Note: the PDK is modified. The flow below ran on ASAP7 with modified .lib files, in which the cells' delays, pin capacitances and power were randomly rescaled. The results are therefore not those of the original ASAP7. The other PDK files (.lef, .gds, wire RC) are unchanged.

<file path="src/rtl/spi_word_packer_pkg.sv">
// Shared constants and types for the SPI byte/word packer.
// Chip-select polarity lives here so both the synchroniser and the top agree.
package spi_word_packer_pkg;

    localparam logic CS_ACTIVE = 1'b0;
    localparam logic CS_IDLE   = 1'b1;

    typedef enum logic {
        ST_IDLE   = 1'b0,
        ST_ACTIVE = 1'b1
    } state_t;

endpackage

</file>
<file path="src/rtl/spi_cs_sync.sv">
// Two-flop synchroniser for the raw chip select, plus registered fall/rise strobes.
// All stages reset to the deselected level so reset never fakes a frame start.
module spi_cs_sync
    import spi_word_packer_pkg::*;
(
    input  logic clk,
    input  logic rst,
    input  logic cs,
    output logic cs_fall,
    output logic cs_rise
);

    logic r_sync1;
    logic r_sync2;
    logic r_sync3;
    logic r_fall;
    logic r_rise;

    always_ff @(posedge clk or negedge rst) begin
        if (!rst) begin
            r_sync1 <= CS_IDLE;
            r_sync2 <= CS_IDLE;
            r_sync3 <= CS_IDLE;
            r_fall  <= 1'b0;
            r_rise  <= 1'b0;
        end else begin
            r_sync1 <= cs;
            r_sync2 <= r_sync1;
            r_sync3 <= r_sync2;
            r_fall  <= (r_sync3 == CS_IDLE) && (r_sync2 == CS_ACTIVE);
            r_rise  <= (r_sync3 == CS_ACTIVE) && (r_sync2 == CS_IDLE);
        end
    end

    assign cs_fall = r_fall;
    assign cs_rise = r_rise;

endmodule

</file>
<file path="src/rtl/spi_word_packer.sv">
// Packs SPI bytes into words for the rx buffer and serialises tx buffer words into bytes.
// Handshake: spi_ready is a one-cycle byte strobe; tx_rd pops the send head in the cycle it is loaded.
module spi_word_packer
    import spi_word_packer_pkg::*;
#(
    parameter int DATA_WIDTH     = 32,
    parameter int SPI_DATA_WIDTH = 8,
    parameter int CNT_WIDTH      = 8
) (
    input  logic                      clk,
    input  logic                      rst,
    input  logic                      cs,
    input  logic                      spi_ready,
    input  logic [SPI_DATA_WIDTH-1:0] spi_data_receive,
    output logic [SPI_DATA_WIDTH-1:0] spi_data_send,
    input  logic                      tx_valid,
    input  logic [DATA_WIDTH-1:0]     tx_data,
    output logic                      tx_rd,
    output logic                      rx_wr,
    output logic [DATA_WIDTH-1:0]     rx_data,
    output logic [CNT_WIDTH-1:0]      word_cnt,
    output logic                      frame_done,
    output logic                      frame_error,
    output logic                      tx_underflow,
    output logic                      dbg_state
);

    localparam int BYTES = DATA_WIDTH / SPI_DATA_WIDTH;
    localparam int IDX_W = (BYTES > 1) ? $clog2(BYTES) : 1;
    localparam logic [IDX_W-1:0] IDX_LAST = IDX_W'(BYTES - 1);

    logic                  w_cs_fall;
    logic                  w_cs_rise;
    state_t                r_state;
    state_t                w_state_next;
    logic                  w_start;
    logic                  w_byte;
    logic                  w_end;
    logic                  w_word_end;
    logic                  w_tx_load;
    logic [IDX_W-1:0]      w_idx_next;
    logic [DATA_WIDTH-1:0] w_rx_word;

    logic [IDX_W-1:0]      r_idx;
    logic [DATA_WIDTH-1:0] r_rx_shift;
    logic [DATA_WIDTH-1:0] r_rx_data;
    logic                  r_rx_wr;
    logic [DATA_WIDTH-1:0] r_tx_shift;
    logic [CNT_WIDTH-1:0]  r_word_cnt;
    logic                  r_frame_done;
    logic                  r_frame_error;
    logic                  r_tx_underflow;

    spi_cs_sync u_cs_sync (
        .clk     (clk),
        .rst     (rst),
        .cs      (cs),
        .cs_fall (w_cs_fall),
        .cs_rise (w_cs_rise)
    );

    always_ff @(posedge clk or negedge rst) begin
        if (!rst) begin
            r_state <= ST_IDLE;
        end else begin
            r_state <= w_state_next;
        end
    end

    // Bytes are only accepted inside a frame; a byte coinciding with cs_rise is still taken.
    always_comb begin
        w_state_next = r_state;
        w_start      = 1'b0;
        w_byte       = 1'b0;
        w_end        = 1'b0;
        case (r_state)
            ST_IDLE: begin
                if (w_cs_fall) begin
                    w_state_next = ST_ACTIVE;
                    w_start      = 1'b1;
                end
            end
            ST_ACTIVE: begin
                w_byte = spi_ready;
                if (w_cs_rise) begin
                    w_state_next = ST_IDLE;
                    w_end        = 1'b1;
                end
            end
            default: w_state_next = ST_IDLE;
        endcase
    end

    assign w_word_end = w_byte && (r_idx == IDX_LAST);
    assign w_idx_next = w_word_end ? '0 : (w_byte ? r_idx + IDX_W'(1) : r_idx);
    assign w_rx_word  = {r_rx_shift[DATA_WIDTH-SPI_DATA_WIDTH-1:0], spi_data_receive};
    assign w_tx_load  = w_start || w_word_end;

    always_ff @(posedge clk or negedge rst) begin
        if (!rst) begin
            r_idx          <= '0;
            r_rx_shift     <= '0;
            r_rx_data      <= '0;
            r_rx_wr        <= 1'b0;
            r_tx_shift     <= '0;
            r_word_cnt     <= '0;
            r_frame_done   <= 1'b0;
            r_frame_error  <= 1'b0;
            r_tx_underflow <= 1'b0;
        end else begin
            r_rx_wr      <= 1'b0;
            r_frame_done <= 1'b0;
            if (w_start) begin
                r_idx          <= '0;
                r_word_cnt     <= '0;
                r_frame_error  <= 1'b0;
                r_tx_underflow <= 1'b0;
            end
            if (w_byte) begin
                r_idx      <= w_idx_next;
                r_rx_shift <= w_rx_word;
                r_tx_shift <= r_tx_shift << SPI_DATA_WIDTH;
                if (w_word_end) begin
                    r_rx_wr   <= 1'b1;
                    r_rx_data <= w_rx_word;
                    if (r_word_cnt != '1) begin
                        r_word_cnt <= r_word_cnt + CNT_WIDTH'(1);
                    end
                end
            end
            // An empty send buffer feeds zeros and latches underflow until the next frame.
            if (w_tx_load) begin
                r_tx_shift <= tx_valid ? tx_data : '0;
                if (!tx_valid) begin
                    r_tx_underflow <= 1'b1;
                end
            end
            if (w_end) begin
                r_frame_done  <= 1'b1;
                r_frame_error <= (w_idx_next != '0);
            end
        end
    end

    assign tx_rd         = w_tx_load && tx_valid;
    assign spi_data_send = r_tx_shift[DATA_WIDTH-1 -: SPI_DATA_WIDTH];
    assign rx_wr         = r_rx_wr;
    assign rx_data       = r_rx_data;
    assign word_cnt      = r_word_cnt;
    assign frame_done    = r_frame_done;
    assign frame_error   = r_frame_error;
    assign tx_underflow  = r_tx_underflow;
    assign dbg_state     = r_state;

endmodule

</file>
<file path="config.mk">
export PLATFORM = asap7
export DESIGN_NAME = spi_word_packer
export DESIGN_NICKNAME = d
export VERILOG_FILES = /design/src/rtl/spi_word_packer_pkg.sv /design/src/rtl/spi_cs_sync.sv /design/src/rtl/spi_word_packer.sv
export SDC_FILE = /design/constraint.sdc
export NUM_CORES = 1
export LEC_CHECK = 0
export ABC_AREA = 1
export BUFFER_PORTS_ARGS = -buffer_cell BUFx2_ASAP7_75t_R
export CORE_MARGIN = 1.2
export CORE_UTILIZATION = 60
export CORNER = TC
export DETAILED_ROUTE_END_ITERATION = 12
export PLACE_DENSITY = 0.87
export SKIP_CTS_REPAIR_TIMING = 1
export SLEW_MARGIN = 5
export SYNTH_ARGS = -nofsm -noshare
export SYNTH_HDL_FRONTEND = slang
export SYNTH_SLANG_ARGS = --single-unit
export TC_NLDM_LIB_FILES = /design/modified/asap7sc7p5t_AO_RVT_TT_nldm_211120.lib /design/modified/asap7sc7p5t_INVBUF_RVT_TT_nldm_220122.lib /design/modified/asap7sc7p5t_OA_RVT_TT_nldm_211120.lib /design/modified/asap7sc7p5t_SIMPLE_RVT_TT_nldm_211120.lib /design/modified/asap7sc7p5t_SEQ_RVT_TT_nldm_220123.lib
</file>
<file path="constraint.sdc">
# times in ps, capacitances in fF
create_clock -name clk -period 270 [get_ports clk]
set_clock_uncertainty 5 [all_clocks]
set_input_delay 67.5 -clock clk [delete_from_list [all_inputs] [get_ports clk]]
set_output_delay 67.5 -clock clk [all_outputs]
set_load 5 [all_outputs]
</file>
<file path="asap7_excerpts/config.mk">
# Some lines of asap7/config.mk
# A value set with ?= is a default, which the design's own settings replace.
export DONT_USE_CELLS          = *x1p*_ASAP7* *xp*_ASAP7*
export DONT_USE_CELLS          += SDF* ICG*
export IO_PLACER_H             ?= M4
export IO_PLACER_V             ?= M5
export PLACE_DENSITY ?= 0.60
export MIN_ROUTING_LAYER       ?= M2
export MIN_CLK_ROUTING_LAYER   ?= M4
export MAX_ROUTING_LAYER       ?= M7
</file>
<file path="asap7_excerpts/tech.lef">
# Some lines of asap7/lef/asap7_tech_1x_201209.lef
LAYER M2
  TYPE ROUTING ;
  DIRECTION HORIZONTAL ;
  WIDTH 0.018 ;
  PITCH 0.045 0.036 ;
END M2
LAYER M3
  TYPE ROUTING ;
  DIRECTION VERTICAL ;
  PITCH 0.036 ;
  WIDTH 0.018 ;
END M3
LAYER M4
  TYPE ROUTING ;
  DIRECTION HORIZONTAL ;
  PITCH 0.048 ;
  WIDTH 0.024 ;
END M4
LAYER M5
  TYPE ROUTING ;
  DIRECTION VERTICAL ;
  PITCH 0.048 ;
  WIDTH 0.024 ;
END M5
LAYER M6
  TYPE ROUTING ;
  DIRECTION HORIZONTAL ;
  PITCH 0.064 ;
  WIDTH 0.032 ;
END M6
LAYER M7
  TYPE ROUTING ;
  DIRECTION VERTICAL ;
  PITCH 0.064 ;
  WIDTH 0.032 ;
  TYPE ROUTING ;
  DIRECTION VERTICAL ;
END M7
# Some lines of asap7/lef/asap7sc7p5t_28_R_1x_220121a.lef
SITE asap7sc7p5t
  CLASS CORE ;
  SIZE 0.054 BY 0.270 ;
END asap7sc7p5t
</file>
<file path="asap7_excerpts/setRC.tcl">
# Some lines of asap7/setRC.tcl
# kohm/um and fF/um, for estimates until the routed wires are extracted.
set_layer_rc -layer M2 -resistance 4.62311E-02 -capacitance 1.84542E-01
set_layer_rc -layer M3 -resistance 3.63251E-02 -capacitance 1.53955E-01
set_layer_rc -layer M4 -resistance 2.03083E-02 -capacitance 1.89434E-01
set_layer_rc -layer M5 -resistance 1.93005E-02 -capacitance 1.71593E-01
set_layer_rc -layer M6 -resistance 1.18619E-02 -capacitance 1.76146E-01
set_layer_rc -layer M7 -resistance 1.25311E-02 -capacitance 1.47030E-01
set_wire_rc -signal -resistance 3.23151E-02 -capacitance 1.73323E-01
set_wire_rc -clock -resistance 5.13971E-02 -capacitance 1.44549E-01
</file>
<file path="asap7_excerpts/modified/cells.lib">
/* modified .lib: these are not the original PDK's values */
/* Excerpt of the modified library that the flow read. Cells: for some kinds of gate, the type with
   the most instances after synthesis of the first run. It also covers part of the worst setup path
   after layout of the first run. Delay tables are given for some arcs of that path, cut to the rows
   and columns near its slews and loads. Further tables are examples, with their first few index
   points only. Units and nominal conditions, the same in each file, are given once. Other cells,
   attributes and tables are omitted. */
/* /design/modified/asap7sc7p5t_AO_RVT_TT_nldm_211120.lib (modified) */
library (asap7sc7p5t_AO_RVT_TT_nldm_211120) {
  delay_model : table_lookup;
  capacitive_load_unit (1,ff);
  leakage_power_unit : "1pW";
  time_unit : "1ps";
  voltage_unit : "1V";
  nom_voltage : 0.7;
  lu_table_template (delay_template_7x7_x1) {
    variable_1 : input_net_transition;
    variable_2 : total_output_net_capacitance;
  }
  power_lut_template (power_template_7x7_x1) {
    variable_1 : input_transition_time;
    variable_2 : total_output_net_capacitance;
  }
  cell (AO21x1_ASAP7_75t_R) {
    area : 0.08748;
    pin (Y) {
      direction : output;
      function : "(A1 * A2) + (B)";
      max_capacitance : 46.08;
      timing () {
        related_pin : "A1";
        timing_sense : positive_unate;
        timing_type : combinational;
        cell_fall (delay_template_7x7_x1) {
          index_1 ("5, 10");
          index_2 ("0.72, 1.44, 2.88");
          values ( \
            "14.7773, 17.0557, 20.9999", \
            "15.8764, 18.1577, 22.1092" \
          );
        }
      }
    }
    pin (A1) {
      direction : input;
      capacitance : 0.650549;
    }
    pin (A2) {
      direction : input;
      capacitance : 0.666923;
    }
    pin (B) {
      direction : input;
      capacitance : 0.667762;
    }
  }
  cell (AOI21x1_ASAP7_75t_R) {
    area : 0.11664;
    leakage_power () {
      value : 91.4105;
    }
    pin (Y) {
      direction : output;
      function : "(!A1 * !B) + (!A2 * !B)";
      max_capacitance : 23.04;
      internal_power () {
        related_pin : "B";
        when : "(!A1 * !A2)";
        rise_power (power_template_7x7_x1) {
          index_1 ("5, 10, 20");
          index_2 ("0.36, 0.72");
          values ( \
            "0.309462, 0.314277", \
            "0.302453, 0.308442", \
            "0.302133, 0.302059" \
          );
        }
      }
    }
    pin (A1) {
      direction : input;
      capacitance : 1.30165;
    }
    pin (A2) {
      direction : input;
      capacitance : 1.12705;
    }
    pin (B) {
      direction : input;
      capacitance : 1.32721;
    }
  }
}
/* /design/modified/asap7sc7p5t_INVBUF_RVT_TT_nldm_220122.lib (modified) */
library (asap7sc7p5t_INVBUF_RVT_TT_nldm_211120) {
  lu_table_template (delay_template_7x7_x1) {
    variable_1 : input_net_transition;
    variable_2 : total_output_net_capacitance;
  }
  cell (BUFx2_ASAP7_75t_R) {
    area : 0.0729;
    leakage_power () {
      value : 102.319;
    }
    pin (Y) {
      direction : output;
      function : "A";
      max_capacitance : 92.16;
      timing () {
        related_pin : "A";
        timing_sense : positive_unate;
        timing_type : combinational;
        cell_rise (delay_template_7x7_x1) {
          index_1 ("5, 10");
          index_2 ("2.88, 5.76, 11.52");
          values ( \
            "12.2968, 15.9249, 22.8707", \
            "13.334, 17.0285, 23.933" \
          );
        }
      }
    }
    pin (A) {
      direction : input;
      capacitance : 0.416738;
    }
  }
  cell (INVx1_ASAP7_75t_R) {
    area : 0.04374;
    leakage_power () {
      value : 33.2532;
    }
    pin (Y) {
      direction : output;
      function : "!A";
      max_capacitance : 46.08;
    }
    pin (A) {
      direction : input;
      capacitance : 0.557935;
    }
  }
  cell (INVx2_ASAP7_75t_R) {
    area : 0.05832;
    pin (Y) {
      direction : output;
      function : "!A";
      max_capacitance : 92.16;
      timing () {
        related_pin : "A";
        timing_sense : negative_unate;
        timing_type : combinational;
        cell_fall (delay_template_7x7_x1) {
          index_1 ("5, 10, 20");
          index_2 ("1.44, 2.88, 5.76");
          values ( \
            "3.09117, 4.38567, 6.93895", \
            "3.94725, 5.31326, 7.83497", \
            "5.18135, 7.0078, 9.77762" \
          );
        }
      }
    }
    pin (A) {
      direction : input;
      capacitance : 1.07353;
    }
  }
}
/* /design/modified/asap7sc7p5t_OA_RVT_TT_nldm_211120.lib (modified) */
library (asap7sc7p5t_OA_RVT_TT_nldm_211120) {
  lu_table_template (delay_template_7x7_x1) {
    variable_1 : input_net_transition;
    variable_2 : total_output_net_capacitance;
  }
  cell (OAI21x1_ASAP7_75t_R) {
    area : 0.11664;
    leakage_power () {
      value : 74.2451;
    }
    pin (Y) {
      direction : output;
      function : "(!A1 * !A2) + (!B)";
      max_capacitance : 46.08;
      timing () {
        related_pin : "A1";
        timing_sense : negative_unate;
        timing_type : combinational;
        cell_rise (delay_template_7x7_x1) {
          index_1 ("5, 10, 20");
          index_2 ("0.72, 1.44");
          values ( \
            "9.09181, 11.5996", \
            "10.4268, 12.9598", \
            "13.1958, 15.8602" \
          );
        }
      }
    }
    pin (A1) {
      direction : input;
      capacitance : 0.94554;
    }
    pin (A2) {
      direction : input;
      capacitance : 0.809622;
    }
    pin (B) {
      direction : input;
      capacitance : 1.06309;
    }
  }
}
/* /design/modified/asap7sc7p5t_SIMPLE_RVT_TT_nldm_211120.lib (modified) */
library (asap7sc7p5t_SIMPLE_RVT_TT_nldm_211120) {
  lu_table_template (delay_template_7x7_x1) {
    variable_1 : input_net_transition;
    variable_2 : total_output_net_capacitance;
  }
  power_lut_template (power_template_7x7_x1) {
    variable_1 : input_transition_time;
    variable_2 : total_output_net_capacitance;
  }
  cell (AND3x1_ASAP7_75t_R) {
    area : 0.08748;
    leakage_power () {
      value : 45.342;
    }
    pin (Y) {
      direction : output;
      function : "(A * B * C)";
      max_capacitance : 46.08;
      timing () {
        related_pin : "B";
        timing_sense : positive_unate;
        timing_type : combinational;
        cell_rise (delay_template_7x7_x1) {
          index_1 ("40, 80, 160");
          index_2 ("0.72, 1.44, 2.88");
          values ( \
            "19.0612, 21.4836, 25.6048", \
            "22.7385, 25.1772, 29.3758", \
            "27.7662, 30.3344, 34.6017" \
          );
        }
      }
      internal_power () {
        related_pin : "C";
        rise_power (power_template_7x7_x1) {
          index_1 ("5, 10");
          index_2 ("0.72, 1.44");
          values ( \
            "0.0894193, 0.0933199", \
            "0.0864788, 0.0902007" \
          );
        }
      }
    }
    pin (A) {
      direction : input;
      capacitance : 0.678218;
    }
    pin (B) {
      direction : input;
      capacitance : 0.635967;
    }
    pin (C) {
      direction : input;
      capacitance : 0.635133;
    }
  }
  cell (NAND2x1_ASAP7_75t_R) {
    area : 0.08748;
    leakage_power () {
      value : 39.2313;
    }
    pin (Y) {
      direction : output;
      function : "(!A) + (!B)";
      max_capacitance : 46.08;
      timing () {
        related_pin : "A";
        timing_sense : negative_unate;
        timing_type : combinational;
        cell_rise (delay_template_7x7_x1) {
          index_1 ("5, 10, 20");
          index_2 ("0.72, 1.44");
          values ( \
            "9.23562, 11.8738", \
            "10.7623, 13.4871", \
            "14.0181, 16.6915" \
          );
        }
      }
    }
    pin (A) {
      direction : input;
      capacitance : 0.861459;
    }
    pin (B) {
      direction : input;
      capacitance : 0.861588;
    }
  }
  cell (NOR2x1_ASAP7_75t_R) {
    area : 0.08748;
    leakage_power () {
      value : 72.2153;
    }
    pin (Y) {
      direction : output;
      function : "(!A * !B)";
      max_capacitance : 46.08;
      timing () {
        related_pin : "A";
        timing_sense : negative_unate;
        timing_type : combinational;
        cell_rise (delay_template_7x7_x1) {
          index_1 ("5, 10, 20");
          index_2 ("0.72, 1.44, 2.88");
          values ( \
            "7.12204, 9.27502, 13.5164", \
            "8.27587, 10.4459, 14.7093", \
            "10.1078, 12.5224, 16.8088" \
          );
        }
      }
    }
    pin (A) {
      direction : input;
      capacitance : 1.15156;
    }
    pin (B) {
      direction : input;
      capacitance : 1.16976;
    }
  }
  cell (TIEHIx1_ASAP7_75t_R) {
    area : 0.04374;
    leakage_power () {
      value : 0.447185;
    }
    pin (H) {
      direction : output;
      function : "1";
    }
  }
  cell (XOR2x2_ASAP7_75t_R) {
    area : 0.16038;
    leakage_power () {
      value : 117.255;
    }
    pin (Y) {
      direction : output;
      function : "(A * !B) + (!A * B)";
      max_capacitance : 92.16;
      timing () {
        related_pin : "A";
        timing_sense : positive_unate;
        timing_type : combinational;
        when : "!B";
        cell_rise (delay_template_7x7_x1) {
          index_1 ("5, 10, 20");
          index_2 ("1.44, 2.88, 5.76");
          values ( \
            "12.7665, 14.9317, 18.6424", \
            "13.4351, 15.5987, 19.3094", \
            "14.6747, 16.8283, 20.526" \
          );
        }
      }
    }
    pin (A) {
      direction : input;
      capacitance : 0.874795;
    }
    pin (B) {
      direction : input;
      capacitance : 0.923429;
    }
  }
}
/* /design/modified/asap7sc7p5t_SEQ_RVT_TT_nldm_220123.lib (modified) */
library (asap7sc7p5t_SEQ_RVT_TT_nldm_220123) {
  lu_table_template (delay_template_7x7) {
    variable_1 : input_net_transition;
    variable_2 : total_output_net_capacitance;
  }
  power_lut_template (passive_power_template_7x1) {
    variable_1 : input_transition_time;
  }
  cell (DFFASRHQNx1_ASAP7_75t_R) {
    area : 0.37908;
    leakage_power () {
      value : 132.735;
    }
    pin (QN) {
      direction : output;
      function : "IQN";
      max_capacitance : 46.08;
      timing () {
        related_pin : "CLK";
        timing_sense : non_unate;
        timing_type : rising_edge;
        cell_fall (delay_template_7x7) {
          index_1 ("5, 10, 20, 40");
          index_2 ("1.44, 2.88");
          values ( \
            "43.0184, 49.7399", \
            "44.2948, 51.0196", \
            "46.7805, 53.5066", \
            "50.9726, 57.7007" \
          );
        }
      }
    }
    pin (CLK) {
      direction : input;
      capacitance : 0.486044;
      internal_power () {
        when : "(!D * !RESETN * !SETN * !QN)";
        rise_power (passive_power_template_7x1) {
          index_1 ("5, 10");
          values ( \
            "0.397851, 0.393521" \
          );
        }
      }
    }
    pin (D) {
      direction : input;
      capacitance : 0.589763;
    }
    pin (RESETN) {
      direction : input;
      capacitance : 0.776779;
    }
    pin (SETN) {
      direction : input;
      capacitance : 1.13342;
    }
    ff (IQN,IQNN) {
      clear : "!SETN";
      clocked_on : "CLK";
      next_state : "!D";
      preset : "!RESETN";
    }
  }
}
</file>
Results with the modified .lib:
# Yosys cells after proc, flatten, opt, wreduce, memory -nomap -nowiden
# Cells that the tools add are included.
# totals
output_inout_bits	54
register_bits	108
in_bits	45
wordCells	58
# op_classes
eq_ne	2
muxes	26
add_sub_neg	2
bitwise_logic	3
reduce_logical	10
# ops
cell	count
two-way mux 32 bit	3
two-way mux 8 bit	4
two-way mux 1 bit	14
adder 8 x 1 -> 8 bit, second input constant	1
two-way mux 2 bit	4
!= test 8 bit, second input constant	1
nonzero test 2 bit	4
logical AND 1 bit	4
inverter 1 bit	3
adder 2 x 1 -> 2 bit, second input constant	1
== test 2 bit, second input constant	1
case mux 1 bit (2 select lines)	1
AND reduction 2 bit	1
logical OR 1 bit	1

# Logic depth before layout (Yosys ltp)
# Gate-level depths: netlist of the first run.
# depth
word_depth	6
ltp_mapped	9
mapped_depth_nobuf	6

# Cells and area by module
# A second synthesis of the first run with hierarchy kept.
# unflattened
hier_cells	565
hier_area_um2	79.446
# by_module_without_submodules
mod	seq_area_each_um2	instances	cells_each	area_per_inst_um2
spi_word_packer	39.045	1	552	76.939
spi_cs_sync	1.895	1	13	2.508

# Worst setup path before layout of the first run
# No wires, ideal clock.
# synth_path
path_kind	input port to output port
start	input port spi_ready
end	output port tx_rd
t_required_ps	197.5
arrival_ps	162.3
path_stages	9
n_path_buf	3
setup_slack_ps	35.2
path_cell_list	BUFx6f INVx2 NOR2x2 AND3x1 BUFx6f INVx2 AO21x1 BUFx3 INVx1
# synth_via
elab_chain_cells	4
# synth_lines
item	line_no	rtl
start: declaration	spi_word_packer.sv:13	input logic spi_ready,
two-way mux 1 bit	spi_word_packer.sv:76	case (r_state)
logical AND 1 bit	spi_word_packer.sv:94	assign w_word_end = w_byte && (r_idx == IDX_LAST);
logical OR 1 bit	spi_word_packer.sv:97	assign w_tx_load = w_start || w_word_end;
logical AND 1 bit	spi_word_packer.sv:145	assign tx_rd = w_tx_load && tx_valid;
end: declaration	spi_word_packer.sv:18	output logic tx_rd,
# Every way passes these cells.

# Worst setup path in the final report of the first run
# layout_path
start	register r_idx[1]
end	output port tx_rd
# layout_via
elab_chain_cells	4
# layout_lines
item	line_no	rtl
start: declaration	spi_word_packer.sv:44	logic [IDX_W-1:0] r_idx;
start signal: assignment	spi_word_packer.sv:120	r_idx <= w_idx_next;
== test 2 bit	spi_word_packer.sv:94	
logical AND 1 bit	spi_word_packer.sv:94	
logical OR 1 bit	spi_word_packer.sv:97	
logical AND 1 bit	spi_word_packer.sv:145	
# Every way passes these cells.

# The excerpt's cells in the synthesized netlist of the first run
# synth_cell_usage
cell_type	count	area_um2
DFFASRHQNx1	108	40.941
INVx1	93	4.068
AOI21x1	67	7.815
AND3x1	55	4.811
AO21x1	45	3.937
OAI21x1	40	4.666
NOR2x1	38	3.324
BUFx2	27	1.968
NAND2x1	12	1.050
XOR2x2	5	0.802
INVx2	4	0.233
TIEHIx1	1	0.044
other types (13)	64	7.173
total	559	80.832

# Worst setup path after layout of the first run, arc by arc
# Loads are pin plus wire capacitance. Wire resistance can move a delay away from a plain table lookup.
# layout_path_start
path_kind	flip-flop to output port
launch_clock_arrival_ps	38.4
# layout_arcs
cell_type	pins	edge_in_out	wire_delay_in_ps	in_slew_ps	fanout	load_fF	arc_delay_ps	t_out_ps
DFFASRHQNx1	CLK -> QN	rise -> fall	0.0	19.2	2	2.27	50.4	88.8
INVx1	A -> Y	fall -> rise	0.1	25.5	11	9.79	26.3	115.2
AND3x1	B -> Y	rise -> rise	1.7	51.1	2	1.74	23.3	140.3
INVx2	A -> Y	rise -> fall	0.1	14.2	2	1.57	4.6	144.9
AO21x1	A1 -> Y	fall -> fall	0.1	4.8	2	1.34	16.6	161.7
INVx1	A -> Y	fall -> rise	0.1	10.5	1	0.61	4.5	166.3
BUFx2	A -> Y	rise -> rise	0.0	4.8	1	5.81	15.2	181.5
# layout_path_end
arrival_ps	182.9
t_required_ps	197.5
setup_slack_ps	14.6

Results with the modified .lib:
==> results.tsv, run 1 <==
metric	value	unit
outcome	complete, no violations	
fmaxAchievable	3.92	GHz
die_w	14.0	um
grt_pass1_vias	5223	
placed_area	92.2	um2
total_power	2.16	mW
initial_utilization	61.7	%
portBuffers	98	
p_sw	736	uW
htree_levels	3	
cp_max_fo	11	
drv_cap	0	
die_y	14.0	um
finalHoldViolCount	0	
numCtsBuffers	9	
combPwrFrac	35.9	%
syn_area	80.8	um2
drc_errors	0	
netlist_instances	559	
cp-start-kind	register	
core-area	131	um2
finalCriticalPeriod	255	ps
design_area	94.1	um2
fin_cells	832	
nFillCells	666	
place_hpwl	1070	um
num_rows	42	
clk_latency	38	ps
intPower	1.42	mW
tightest_slew	150	ps
holdWs	20.7	ps
avgRoutedWirePerCell	1.75	um
wl	1460	um
io_pins	99	
rsz0062_at_grt	no	
worst-r2r-setup-slack	50	ps
grt_max_degree	59	
final_layout_size_suffix_gt1_share	23.9	%
drtIter0Drc	103	
clk_pin_slew	19	ps
yosys.area.top_type_share	50.6	%
cts_tree	done	
avgSynthCellArea	0.145	um2
holdCritPathClass	input port to register	
pwr-share-seq	51.4	%
p_sw_share	34.1	%
synth_area_leaders	DFFASRHQNx1, AOI21x1, AND3x1	
p_clk_share	12.7	%
ir_worst_vdd	10.5	mV
cts_root_buf	BUFx4	
slew_headroom	53.0	%
worstPathRequired	198	ps
antenna_left	0	
grtUsageTotal	9.45	%
vias_per_cell	6.49	
cp-end-kind	primary output	
crit_arrival	183	ps
synthToLayoutAreaGrowth	16.5	%
dieArea	196	um2
finalSetupViolations	0	
num_vias	5396	
fin_crit_sh	94.6	%
yosys.area.top_type	DFFASRHQNx1	
worstSetupPathType	register to primary output	
grt-ovfl-total	0	
drtPass1Iterations	4	
fin_nets	788	
ys_warn_count	1	
finalWeightedCongestion	0.558	
synth_cell_types	25	
clock_sinks	108	
cellPowerDensity	22900	nW/um2
setup-tns-final	0	ps
maxSlewViolCount	0	
ys_seq_area_share	50.6	%
dp_cells	816	
diodes	0	
grt_pass1_wl	2420	um
ys_ff_latch	108	
p_leak	35.6	nW
clock_path_buffers	2	
## logic make-up (layout without fill, tap and decap cells)
| family | after synthesis | in the layout | share of synthesized area, % |
|---|---|---|---|
| other | 1 | 108 | 0.0541 |
| and+or+nand+nor | 146 | 146 | 16.7 |
| DFF | 108 | 108 | 50.6 |
| xor gates and xnor gates | 5 | 5 | 0.992 |
| AOI/OAI and AO/OA | 154 | 154 | 20.6 |
| buffers and inverters | 145 | 227 | 11.0 |
## cells in the final DEF, fill, tap and decap left out, drive strengths merged
master     synthesis  routed
AND3              56      56
DFFASRHQN        108     108
AOI21             67      67
OA21               1       1
INV               98     101
NOR2              40      40
OAI21             40      40
CKINVDC            0       1
NOR3               1       1
OAI22              1       1
AND2              27      27
TIEHI              1     108
AND4               1       1
XOR2               5       5
BUF               47     125
NAND2             21      21
AO21              45      45
## Yosys cell counts, drive strengths merged
cell type	n
BUF	47
XOR2	5
TIEHI	1
AOI21	67
AO21	45
DFFASRHQN	108
OA21	1
INV	98
OAI21	40
AND4	1
NAND2	21
NOR3	1
AND3	56
AND2	27
NOR2	40
OAI22	1
## worst max-delay path, stage by stage, from the launching register on
cell and delay [ps]:
DFFASRHQNx1 50, INVx1 26, AND3x1 23, INVx2 5, AO21x1 17, INVx1 5, BUFx2 15
## layer usage
metal	share of wire (%)	routed length, um	GRT usage, %
M2	33	476	21.0
M3	50	728	19.0
M4	12	180	2.92
M5	5.0	73	3.62
M6	0	0	0
M7	0	0	0
## flip-flops by register name (all words and copies together) (netlist names), 2 cells and up
signal and cells:
r_tx_shift 32, rx_data 32, r_rx_shift 24, word_cnt 8
r_idx 2
## power by group through the flow
stage	sequential, mW	clock [mW]	combinational [mW]
after floorplan	1.10	0	0.658
after detailed placement	1.13	0	0.775
after global routing	1.12	0.291	0.809
final	1.11	0.274	0.774
after global placement	1.12	0	0.766
after CTS	1.11	0.277	0.778
## worst paths after layout
kind                                             start                     endpoint  depth (start not counted)
max in group asynchronous                          rst   r_tx_shift[15]$_DFFE_PN0P_                          2
max                               r_idx[1]$_DFFE_PN0P_                        tx_rd                          6
max reg2reg                       r_idx[1]$_DFFE_PN0P_      rx_data[19]$_DFFE_PN0P_                          6
min reg2reg                u_cs_sync.r_sync1$_DFF_PN1_  u_cs_sync.r_sync2$_DFF_PN1_                          1
min                                                 cs  u_cs_sync.r_sync1$_DFF_PN1_                          1
min in group asynchronous                          rst      rx_data[26]$_DFFE_PN0P_                          1
## per-stage QoR
stage                     setup WS (ps)  utilization (%)
after floorplan                    35.2                -
after global placement             50.7             70.3
after detailed placement           49.7             70.3
after CTS                          15.3             71.8
after global routing               8.70             71.8
final                              14.6             71.8
## layout make-up
cell class	count	area, um2	share of cell area, %
clock buffers	12	1.30	1.38
clock inverters	4	0.671	0.712
inverters	98	4.39	4.66
multi-input cells	305	31.0	32.9
flip-flops and latches	108	40.9	43.5
well taps	84	2.45	2.60
tie cells	108	4.72	5.02
repair buffers	113	8.69	9.23
(Power assumes the default switching activity.)
==> inputs of run 2 (changes only) <==
CORE_MARGIN = 2   (was 1.2)
CORE_UTILIZATION = 58   (was 60)
PLACE_DENSITY = 0.85   (was 0.87)
clock period = 250 ps   (was 270 ps; I/O delays follow)
Results with the modified .lib:
==> run 2 against run 1 <==
Against the previous run:
- clock power up 17%
- setup slack worse by 1.1 ps
- first-iteration DRC count up 58%
- die area up 27%
- critical path depth unchanged
- final area up 0.57%
- global-route usage down 2.0 points
- hold slack worse by 5.2 ps
- sequential share of layout area down 0.25 points
- critical path type unchanged
- critical endpoint unchanged
==> results.tsv, run 2 (same netlist as run 1, synthesis figures left out) <==
metric	value	unit	change
total_power	2.36	mW	+9.3%
drv_cap	0		unchanged
place_hpwl	1120	um	+5.5%
avgRoutedWirePerCell	1.79	um	+2.1%
cp-end-kind	primary output		
holdWs	15.6	ps	-5.16 ps
rsz0062_at_grt	no		
clk_pin_slew	21	ps	+2 ps
fmaxAchievable	4.23	GHz	
vias_per_cell	6.36		-2.0%
p_clk_share	13.6	%	+0.9 points
nFillCells	694		+4.2%
clock_sinks	108		unchanged
die_w	15.8	um	+13%
die_y	15.8	um	+13%
numCtsBuffers	9		unchanged
slew_headroom	53.1	%	+0.080 points
finalCriticalPeriod	236	ps	
holdCritPathClass	input port to register		
drtPass1Iterations	4		unchanged
p_sw_share	33.7	%	-0.45 points
num_rows	43		+2.4%
hold_start	cs		
grt_use_m3	14.7	%	-4.3 points
io_pins	99		unchanged
intPower	1.56	mW	+10%
finalSetupViolations	0		unchanged
worstPathRequired	183	ps	-15 ps
worst-r2r-setup-slack	41	ps	-9 ps
reg2reg_to	rx_data[19]$_DFFE_PN0P_		
wl	1500	um	+2.7%
num_vias	5321		-1.4%
pwr-share-seq	50.6	%	-0.8 points
cts_root_buf	BUFx4		
crit_arrival	169	ps	-14 ps
holdPathStages	1		unchanged
grt_pass1_vias	4960		-5.0%
dieArea	250	um2	+27%
r2r_cells	6		unchanged
grt_util_m2	17.0	%	-4.0 points
finalHoldViolCount	0		unchanged
p_sw	794	uW	+7.9%
outcome	complete, no violations		
groute.layer.m4.usage	2.81	%	-0.11 points
drc_errors	0		unchanged
cellPowerDensity	24900	nW/um2	+8.7%
cts_tree	done		
grt.busiest_layer	M2		
grt_pass1_wl	2470	um	+2.2%
ir_worst_vdd	10.8	mV	+2.3%
fin_crit_sh	94.6	%	
diodes	0		unchanged
setup_ws	13.5	ps	-1.05 ps
fin_cells	837		+0.60%
grt-ovfl-total	0		unchanged
combPwrFrac	35.8	%	about the same
worstSetupPathType	register to primary output		
grt_max_degree	59		unchanged
final_layout_size_suffix_gt1_share	24.4	%	+0.44 points
layout_common_cells	DFFASRHQNx1, TIEHIx1, BUFx2		
maxSlewViolCount	0		unchanged
min_to	u_cs_sync.r_sync1$_DFF_PN1_		
drtIter0Drc	163		+58%
fin_nets	791		+0.38%
synthToLayoutAreaGrowth	17.1	%	
setup-tns-final	0	ps	unchanged
initial_utilization	59.4	%	-2.3 points
clock_path_buffers	2		unchanged
rr_startpoint	r_idx[1]$_DFFE_PN0P_		
dp_slack	33.1	ps	-16.6 ps
cp-start-kind	register		
clk_latency	39	ps	about the same
htree_levels	3		unchanged
portBuffers	98		unchanged
dp_cells	819		+0.37%
tightest_slew	150	ps	-0.255 ps
cp_max_fo	11		unchanged
grtUsageTotal	7.48	%	-2.0 points
finalWeightedCongestion	0.550		-1.3%
core-area	136	um2	+3.8%
antenna_left	0		unchanged
p_leak	36.2	nW	+1.5%
run 2: cell count changes in the layout (fill, tap and decap cells not counted), sizes merged:
cell and delta:
BUF +3
run 2: area by class of cell:
class | count | area (um2) | area share [%]
clock buffers | 12 | 1.53 | 1.62
clock inverters | 4 | 0.642 | 0.678
inverters | 98 | 4.40 | 4.65
multi-input cells | 305 | 31.0 | 32.7
flip-flops and latches | 108 | 40.9 | 43.2
well taps | 86 | 2.51 | 2.65
tie cells | 108 | 4.72 | 4.99
repair buffers | 116 | 8.95 | 9.45
run 2: critical path, cell delays in order, from the launching register on:
cell and delay, ps:
DFFASRHQNx1 52, INVx2 16, AND3x1 20, INVx2 4
AO21x1 18, INVx1 5, BUFx2 15
run 2: per-stage QoR:
| step | utilization, % | instance area (um2) |
|---|---|---|
| floorplan | - | 85.5 |
| global placement | 67.8 | 92.3 |
| detailed placement | 67.8 | 92.3 |
| CTS | 69.4 | 94.4 |
| global route | 69.6 | 94.7 |
| finish | 69.6 | 94.7 |
run 2: per-layer routing:
layer  wire length (um)  part of all wire (%)
M4                  177                    12
M3                  725                    48
M7                    0                     0
M6                    0                     0
M2                  524                    35
M5                   70                   4.7
run 2: worst max-delay path by stage:
stage,endpoint,depth (start not counted),from,slack [ps]
3_5_place_dp,r_tx_shift[18]$_DFFE_PN0P_,7,dbg_state$_DFF_PN0_,33
6_report,tx_rd,6,r_idx[1]$_DFFE_PN0P_,14
4_1_cts,tx_rd,6,dbg_state$_DFF_PN0_,-3
5_1_grt,tx_rd,6,r_idx[1]$_DFFE_PN0P_,6
2_1_floorplan,tx_rd,9,spi_ready,25
3_3_place_gp,tx_rd,8,spi_ready,37
run 2: power groups by stage:
stage	logic, mW	clock network, mW	registers, mW
CTS	0.843	0.323	1.20
floorplan	0.711	0	1.19
global route	0.884	0.336	1.20
detailed placement	0.840	0	1.22
finish	0.842	0.320	1.19
global placement	0.832	0	1.21
